===== config.mk =====
export PLATFORM = ihp-sg13g2
export DESIGN_NAME = phase1_addr_gen
export DESIGN_NICKNAME = d
export VERILOG_FILES = /design/src/rtl/phase1_addr_gen.sv
export SDC_FILE = /design/constraint.sdc
export NUM_CORES = 1
export LEC_CHECK = 0
export ABC_AREA = 0
export BUFFER_PORTS_ARGS = -buffer_cell sg13g2_buf_2
export CAP_MARGIN = 0
export CORE_ASPECT_RATIO = 2
export CORE_MARGIN = 22
export CORE_UTILIZATION = 30
export DETAILED_ROUTE_END_ITERATION = 8
export GPL_ROUTABILITY_DRIVEN = 0
export SLEW_MARGIN = 40
export SYNTH_ARGS = -nofsm -noshare
export SYNTH_HDL_FRONTEND = slang
export SYNTH_SLANG_ARGS = --single-unit

===== constraint.sdc =====
create_clock -name clka -period 8 [get_ports clka]
set_input_delay 0 -clock clka [delete_from_list [all_inputs] [get_ports clka]]
set_output_delay 0 -clock clka [all_outputs]
set_load 0.03 [all_outputs]

===== src/rtl/phase1_addr_gen.sv =====
// Phase-1 RFC lookup: index = id_a*cfg_num_b+id_b -> bram_phase1 read -> result FIFO; 3-cycle latency.
// s_ready comes from a registered credit count (no m_ready path); `PHASE1_BOUNDS_CHECK_EN adds the oob check.
module phase1_addr_gen #(
  parameter int ADDR_WIDTH = 32,
  parameter int DATA_WIDTH = 32,
  parameter int DEPTH      = 32768,
  parameter int ID_A_WIDTH = 16,
  parameter int ID_B_WIDTH = 16,
  parameter int TAG_WIDTH  = 8,
  parameter int FIFO_DEPTH = 4
) (
  input  logic                  clka,
  input  logic                  rsta,
  input  logic [ID_B_WIDTH-1:0] cfg_num_b,
  input  logic                  s_valid,
  output logic                  s_ready,
  input  logic [ID_A_WIDTH-1:0] s_id_a,
  input  logic [ID_B_WIDTH-1:0] s_id_b,
  input  logic [TAG_WIDTH-1:0]  s_tag,
  output logic                  bram_ena,
  output logic [ADDR_WIDTH-1:0] bram_addra,
  input  logic [DATA_WIDTH-1:0] bram_douta,
  output logic                  m_valid,
  input  logic                  m_ready,
  output logic [DATA_WIDTH-1:0] m_eqid,
  output logic [TAG_WIDTH-1:0]  m_tag,
  output logic                  m_oob
);

  localparam int PROD_W = ID_A_WIDTH + ID_B_WIDTH;
  localparam int IDX_W  = PROD_W + 1;
  localparam int PTR_W  = $clog2(FIFO_DEPTH);
  localparam int CRED_W = PTR_W + 1;
  localparam int ENT_W  = DATA_WIDTH + TAG_WIDTH + 1;

  logic                  accept;
  logic                  pop;
  logic [PROD_W-1:0]     prod;
  logic [IDX_W-1:0]      idx;
  logic                  req_oob;
  logic [ADDR_WIDTH-1:0] req_addr;

  logic                  s1_vld_q, s1_vld_d;
  logic [ADDR_WIDTH-1:0] s1_addr_q, s1_addr_d;
  logic [TAG_WIDTH-1:0]  s1_tag_q, s1_tag_d;
  logic                  s1_oob_q, s1_oob_d;
  logic                  s2_vld_q, s2_vld_d;
  logic [TAG_WIDTH-1:0]  s2_tag_q, s2_tag_d;
  logic                  s2_oob_q, s2_oob_d;

  logic [CRED_W-1:0]     wr_ptr_q, wr_ptr_d;
  logic [CRED_W-1:0]     rd_ptr_q, rd_ptr_d;
  logic [CRED_W-1:0]     cred_q, cred_d;
  logic [ENT_W-1:0]      fifo_q [FIFO_DEPTH];
  logic [ENT_W-1:0]      fifo_d [FIFO_DEPTH];
  logic [ENT_W-1:0]      head;

  assign s_ready = !rsta && (cred_q < CRED_W'(FIFO_DEPTH));
  assign accept  = s_valid && s_ready;
  assign m_valid = (wr_ptr_q != rd_ptr_q);
  assign pop     = m_valid && m_ready;

  // Full-width product plus one carry bit so the range check sees the true index.
  always_comb begin
    prod = PROD_W'(s_id_a) * PROD_W'(cfg_num_b);
    idx  = {1'b0, prod} + IDX_W'(s_id_b);
`ifdef PHASE1_BOUNDS_CHECK_EN
    req_oob = (s_id_b >= cfg_num_b) || (idx >= IDX_W'(DEPTH));
`else
    req_oob = 1'b0;
`endif
    req_addr = req_oob ? '0 : ADDR_WIDTH'(idx);
  end

  always_comb begin
    s1_vld_d  = accept;
    s1_addr_d = s1_addr_q;
    s1_tag_d  = s1_tag_q;
    s1_oob_d  = s1_oob_q;
    if (accept) begin
      s1_addr_d = req_addr;
      s1_tag_d  = s_tag;
      s1_oob_d  = req_oob;
    end
    s2_vld_d = s1_vld_q;
    s2_tag_d = s1_tag_q;
    s2_oob_d = s1_oob_q;
  end

  always_comb begin
    fifo_d   = fifo_q;
    wr_ptr_d = wr_ptr_q + CRED_W'(s2_vld_q);
    rd_ptr_d = rd_ptr_q + CRED_W'(pop);
    cred_d   = cred_q + CRED_W'(accept) - CRED_W'(pop);
    if (s2_vld_q) begin
      fifo_d[wr_ptr_q[PTR_W-1:0]] = {(s2_oob_q ? {DATA_WIDTH{1'b0}} : bram_douta), s2_tag_q, s2_oob_q};
    end
  end

  always_ff @(posedge clka) begin
    if (rsta) begin
      s1_vld_q  <= 1'b0;
      s1_addr_q <= '0;
      s1_tag_q  <= '0;
      s1_oob_q  <= 1'b0;
      s2_vld_q  <= 1'b0;
      s2_tag_q  <= '0;
      s2_oob_q  <= 1'b0;
      wr_ptr_q  <= '0;
      rd_ptr_q  <= '0;
      cred_q    <= '0;
    end else begin
      s1_vld_q  <= s1_vld_d;
      s1_addr_q <= s1_addr_d;
      s1_tag_q  <= s1_tag_d;
      s1_oob_q  <= s1_oob_d;
      s2_vld_q  <= s2_vld_d;
      s2_tag_q  <= s2_tag_d;
      s2_oob_q  <= s2_oob_d;
      wr_ptr_q  <= wr_ptr_d;
      rd_ptr_q  <= rd_ptr_d;
      cred_q    <= cred_d;
    end
  end

  // Entry storage needs no reset: outputs are masked until an entry is written.
  always_ff @(posedge clka) begin
    fifo_q <= fifo_d;
  end

  assign bram_ena   = s1_vld_q;
  assign bram_addra = s1_addr_q;
  assign head       = m_valid ? fifo_q[rd_ptr_q[PTR_W-1:0]] : '0;
  assign m_eqid     = head[ENT_W-1 -: DATA_WIDTH];
  assign m_tag      = head[TAG_WIDTH:1];
  assign m_oob      = head[0];

endmodule


==> results.toml, run 1 <==
[power]
power.combinational.fraction_pct = 58.7
power_frac_seq_pct = 27.1
reported_net_switching_power_mw = 2.802
total_power_mw = 6.651
total_leakage_power_nw = 5901
max-vdd-ir-drop_mv = 7.528
internal-power_mw = 3.843
net_sw_share_pct = 42.13
p_per_area_nw_per_um2 = 148.1
power.share.clock_pct = 14.3

[timing]
post-route-min-period_ns = 4.590
report.final.hold_viol_count = 0
finalSetupViolations = 0
worst_clock_skew_ns = 0.01381
fanout_violations = 0
max_freq_mhz = 217.9
period_share_pct = 57.37
setup_tns_final_ns = 0
rsz0062_at_grt = "no"
final.hold.worst_slack_ns = 0.08142
maxSlewHeadroom_pct = 73.48
slew_violations = 0
tightest_pin_transition_ns = 0.6651

[synth]
synth_top_flop_cell = "dfrbpq_1"
yosys.area.top_type_share_pct = 26.14
synth_comb_area_leader = "simple AND/OR/NAND/NOR gates"
postSynthRegisterBits = 219
synthTopCellsByArea = "dfrbpq_1, xnor2_1, mux2_1, nand2_1, o21ai_1"
post_synth_mux_area_share_pct = 12.03
post_synth_and_or_nand_nor_area_fraction_pct = 23.74
library_cell_with_the_largest_summed_area_after_synthesis = "dfrbpq_1"
post_synth.cell_area_avg_um2 = 13.90
synth_compound_gate_area_share_pct = 13.36
post_synth_instance_area_um2 = 41050
synth_cells = 2952
seq_area_frac_synth_pct = 26.14
post_synthesis_xor_xnor_area_fraction_pct = 17.05
number_of_different_library_cells_in_the_post_synthesis_netlist = 45
yosys_synthesis_warning_count = 1

[worst_setup_path]
element_type_at_the_critical_path_end = "flop"
worstReg2RegEnd = "fifo_q[153]$_DFFE_PP_"
timing.reg2reg.setup_slack_ns = 6.12
cp.required_ns = 8.14
reg2reg_from = "s2_vld_q$_SDFF_PP0_"
criticalPathCategory = "primary input to flop"
critPathMaxFanout = 8
worst_setup_path_start_kind = "primary input"
worstPathArrival_ns = 4.73
reg2reg_depth = 6

[clock_tree]
cts_buffers = 33
cts_tree = "done"
clock-sinks = 219
insertion_delay_ns = 0.27
htree_num_levels = 2
library_cell_used_as_clock_root_buffer = "buf_16"
cts_hold_repair.buffers = 45
post-cts-setup-buffer-count = 0
cts_resized = 0
clk_transition_reported_paths_ns = 0.03
ctsLongestPathBuffers = 3

[global_routing]
vias_in_the_first_global_route = 19470
grt_start_max_net_pins = 9
globalRouteTotalUtil_pct = 7.108
grt_first_pass_wirelength_mm = 142.1
number_of_antenna_violations_at_the_first_check_in_global_routing = 2
grt_overflow = 0

[place]
buffer_ports.inserted = 166
hpwlAfterDp_mm = 80.99

[drt]
post_drt_wl_per_cell_um = 29.02
remaining_drc_errors = 0
first_iter_violations = 1417
drt-pass1-iter-count = 7
drt-total-wl_mm = 96.39
ant_nets = 0
vias = 21190
vias_per_cell = 6.378

[floorplanning]
total_number_of_tap_cells = 0
dieWidth_um = 305.6
fp.dieArea_um2 = 173300
floorplan.io_pins = 168
fp.dieH_um = 567.1
floorplan.initialDensity_pct = 30.13
fp.coreArea_um2 = 136200
std_cell_rows = 138

[layout]
area_delta_synth_final_pct = 9.420
final_net_count = 3413
antenna-diode-count = 0
final_core_util_pct = 32.97
drive_above_1_share_pct = 6.683

[flow_run]
drv_cap = 0

[worst_hold_path]
worst_hold_path_cells = 5
hold_path_class = "primary input to flop"
worst_hold_launch = "s_valid"
hold_path_end = "cred_q[2]$_SDFF_PP0_"

[run_status]
run_status = "complete, no violations"
## synthesized netlist by cell type, types with 51 or more instances
library cell / number
a21oi_1: 138
nand4_1: 63
xor2_1: 132
or2_1: 51
a22oi_1: 63
nand3_1: 59
nand2b_1: 69
a21o_1: 57
dfrbpq_1: 219
mux2_1: 187
nand2_1: 426
nor2_1: 170
buf_2: 51
and2_1: 113
xnor2_1: 350
o21ai_1: 252
inv_1: 61
buf_1: 167
## per-layer routing
layer	vias to the layer above	wire length, um	track usage (%)	share of wire (%)
Metal1	10700	-	-	-
Metal2	9642	54030	20.22	56
Metal3	844	33600	8.658	35
Metal4	6	8738	0.8723	9.1
Metal5	-	26	0	0.027
## cells by family after synthesis
group,count (synthesis)
AO/OA/AOI/OAI,547
XOR/XNOR,482
buffers and inverters,340
flip-flops,219
multiplexers,228
other,2
AND/OR/NAND/NOR,1134
## registers in the layout, summed over array words and instances, names as in the netlist
signal and flops:
bram_addra 32, rd_ptr_q 3, wr_ptr_q 3, s1_tag_q 8, bram_ena 1, s2_vld_q 1
cred_q 3, s2_tag_q 8, fifo_q 160
## power by group through the flow
stage	combinational, mW	clock [mW]	sequential, mW
finish	3.90	0.949	1.80
global route	4.34	1.00	1.81
CTS	3.95	0.960	1.80
detailed placement	3.92	0	1.81
global placement	3.91	0	1.81
floorplan	2.96	0	1.83
## worst max-delay path, cell delays in order
cell and delay (ns):
buf_2 0.11, buf_1 0.18, buf_1 0.18, buf_1 0.20, inv_1 0.11, nand3_1 0.06
nand4_1 0.17, o21ai_1 0.27, xor2_1 0.18, xor2_1 0.32, xnor2_1 0.21, xnor2_1 0.18
xor2_1 0.13, a22oi_1 0.18, nor2_2 0.08, a21o_2 0.16, a221oi_1 0.54, a221oi_1 0.25
a21oi_2 0.13, and3_2 0.19, a221oi_1 0.12, nor4_2 0.24, o21ai_1 0.15, a21oi_1 0.12
a21oi_2 0.05, nand3_1 0.05, xnor2_1 0.10, o21ai_1 0.06
## worst max path at each step
stage	from	endpoint	depth (start not counted)
after global placement	cfg_num_b[4]	bram_addra[29]$_SDFFE_PP0P_	28
after floorplan	s_id_a[11]	bram_addra[29]$_SDFFE_PP0P_	29
after global routing	cfg_num_b[4]	bram_addra[30]$_SDFFE_PP0P_	28
final	cfg_num_b[4]	bram_addra[29]$_SDFFE_PP0P_	28
after CTS	cfg_num_b[4]	bram_addra[29]$_SDFFE_PP0P_	28
after detailed placement	cfg_num_b[4]	bram_addra[29]$_SDFFE_PP0P_	28
## metrics by stage
step | cell area (um^2) | std cells | setup WS (ns)
3_5_place_dp | 42660 | 3241 | 3.079
5_1_grt | 44910 | 3322 | 2.974
3_3_place_gp | 42660 | 3241 | 3.167
4_1_cts | 44910 | 3322 | 3.445
2_1_floorplan | 42630 | 3170 | 4.443
6_report | 44910 | 3322 | 3.410
## layout by cell type, fill, tap and decap left out, types with 5 or more instances in the layout
| master | instances |
|---|---|
| nor3_1 | 43 |
| buf_2 | 166 |
| tiehi | 219 |
| nor4_1 | 10 |
| a22oi_1 | 63 |
| a21o_1 | 57 |
| nor2b_1 | 39 |
| buf_1 | 183 |
| and2_1 | 113 |
| xnor2_1 | 350 |
| nand2b_1 | 69 |
| and4_1 | 14 |
| nand2_1 | 426 |
| nor4_2 | 5 |
| a21oi_1 | 138 |
| o21ai_1 | 252 |
| xor2_1 | 132 |
| nand3_1 | 59 |
| nand3b_1 | 36 |
| and3_1 | 9 |
| nand4_1 | 63 |
| buf_16 | 33 |
| a221oi_1 | 33 |
| or2_1 | 51 |
| mux4_1 | 40 |
| mux2_1 | 187 |
| dlygate4sd3_1 | 45 |
| or3_1 | 13 |
| inv_1 | 62 |
| nor2_1 | 170 |
| dfrbpq_1 | 219 |
## cell type report
cell class	instances	area, um^2
sequential	219	10730
clock buffer	33	1497
tie	220	1597
timing repair buffer	394	3569
multi-input combinational	2391	27160
fill	9069	91300
inverter	62	339.3
clock inverter	3	19.96
Note: power is estimated with default switching activity, not from simulation.
==> run 2, diff against run 1 <==
==> constraint.sdc (replaced) <==
create_clock -name clka -period 4 [get_ports clka]
set_input_delay 0 -clock clka [delete_from_list [all_inputs] [get_ports clka]]
set_output_delay 0 -clock clka [all_outputs]
set_load 0.03 [all_outputs]
==> results.toml, run 2 (same netlist as run 1, synthesis figures left out) <==
[layout]
post-route-cell-area_um2 = 47620
drive_above_1_share_pct = 8.906
antenna-diode-count = 0
final_net_count = 3730
final_core_util_pct = 34.96
area_delta_synth_final_pct = 16.03
mostFrequentLayoutCell = "nand2_1"
largest_register_ff_count = 160
layout_common_cells = "nand2_1, buf_1, xnor2_1"
layoutNonFillerInstCount = 3638
registers.top_by_ff_count = "fifo_q"

[worst_setup_path]
criticalPathCategory = "primary input to flop"
reg2reg_from = "cred_q[2]$_SDFF_PP0_"
worst_setup_path_start_kind = "primary input"
element_type_at_the_critical_path_end = "flop"
critPathMaxFanout = 8
worstPathArrival_ns = 3.89
cp.required_ns = 4.14
cpMaxStageDelayCell = "xnor2_1"
critical_path.startpoint = "cfg_num_b[2]"
worst_path_largest_cell_delay_ns = 0.21
crit_path_frequent_cell = "xnor2_1"
worstReg2RegEnd = "bram_addra[23]$_SDFFE_PP0P_"
reg2reg_depth = 9
timing.reg2reg.setup_slack_ns = 2.15

[global_routing]
grt_first_pass_wirelength_mm = 147.1
grt_overflow = 0
grt_start_max_net_pins = 9
vias_in_the_first_global_route = 20200
globalRouteTotalUtil_pct = 7.342
number_of_antenna_violations_at_the_first_check_in_global_routing = 3

[worst_hold_path]
hold_path_end = "cred_q[2]$_SDFF_PP0_"
worst_hold_path_cells = 5
hold_path_class = "primary input to flop"
worst_hold_launch = "s_valid"

[timing]
post-route-min-period_ns = 3.747
setup_ws_final_ns = 0.2534
final.hold.worst_slack_ns = 0.07026
slew_violations = 0
worst_clock_skew_ns = 0.01634
max_freq_mhz = 266.9
period_share_pct = 93.67
fanout_violations = 0
tightest_pin_transition_ns = 0.7196
setup_tns_final_ns = 0
finalSetupViolations = 0
maxSlewHeadroom_pct = 71.30
report.final.hold_viol_count = 0

[run_status]
run_status = "complete, no violations"

[clock_tree]
insertion_delay_ns = 0.27
clock-sinks = 219
ctsLongestPathBuffers = 3
clk_transition_reported_paths_ns = 0.03
cts_buffers = 33
htree_num_levels = 2
library_cell_used_as_clock_root_buffer = "buf_16"
cts_tree = "done"

[drt]
first_iter_violations = 1725
post_drt_wl_per_cell_um = 27.46
vias = 22330
drt-pass1-iter-count = 5
remaining_drc_errors = 0
vias_per_cell = 6.139
ant_nets = 0
drt-total-wl_mm = 99.91

[floorplanning]
dieWidth_um = 305.6
std_cell_rows = 138
total_number_of_tap_cells = 0
floorplan.initialDensity_pct = 30.13
fp.dieArea_um2 = 173300
fp.coreArea_um2 = 136200
floorplan.io_pins = 168
fp.dieH_um = 567.1

[place]
hpwlAfterDp_mm = 83.55
buffer_ports.inserted = 166
placement.cell_area_um2 = 44860
place_worst_setup_slack_ns = -0.1094
dp_cells = 3505

[power]
max-vdd-ir-drop_mv = 27.43
p_per_area_nw_per_um2 = 301.0
total_power_mw = 14.33
total_leakage_power_nw = 5766

[flow_run]
drv_cap = 0
-- run 2: cell types whose count changed in the layout (fill, tap and decap cells not counted), moves of 2 or more --
cell | before | now
a21oi_1 | 138 | 133
a21oi_2 | 3 | 8
buf_1 | 183 | 413
buf_2 | 166 | 236
buf_4 | 0 | 7
buf_8 | 0 | 11
inv_2 | 3 | 1
nand2_1 | 426 | 421
nand2_2 | 3 | 8
nor2_1 | 170 | 168
nor2_2 | 2 | 4
-- run 2: repair_timing --
action,in CTS,in global routing
hold buffers,44,0
setup endpoints to repair,0,7
setup buffers,0,54
hold endpoints to repair,143,0
resized for setup,0,24
-- run 2: power breakdown --
group,switching (mW),internal [mW]
Sequential,0.129,3.48
Clock,0.685,1.20
Combinational,5.12,3.72
-- run 2: worst max path at each step --
stage	end	slack, ns	depth (start not counted)
final	bram_addra[29]$_SDFFE_PP0P_	0.25	29
after CTS	bram_addra[29]$_SDFFE_PP0P_	0.22	27
after detailed placement	bram_addra[29]$_SDFFE_PP0P_	-0.11	27
after global placement	bram_addra[29]$_SDFFE_PP0P_	-0.09	27
after global routing	bram_addra[30]$_SDFFE_PP0P_	-0.04	30
after floorplan	bram_addra[29]$_SDFFE_PP0P_	0.44	29
-- run 2: layout make-up --
type                       count  area, um^2
clock buffer                  33        1497
clock inverter                 2       16.33
timing repair buffer         711        6218
inverter                      62       339.3
tie                          220        1597
fill                        8933       88590
sequential                   219       10730
multi-input combinational   2391       27230
-- run 2: routing by layer --
metal | up-vias | share of wire, % | GRT usage [%] | routed length, um
Metal1 | 11340 | - | - | -
Metal2 | 10050 | 56 | 21.00 | 55710
Metal3 | 932 | 34 | 8.851 | 34250
Metal4 | 14 | 9.9 | 0.9117 | 9905
Metal5 | - | 0.036 | 0 | 36
-- run 2: worst max-delay path: cells and delay by family --
| family | cells | cell delay, ns |
|---|---|---|
| compound gates | 7 | 0.96 |
| simple gates | 11 | 1.34 |
| mux | 1 | 0.19 |
| xor+xnor | 5 | 0.76 |
| buf+inv | 5 | 0.65 |
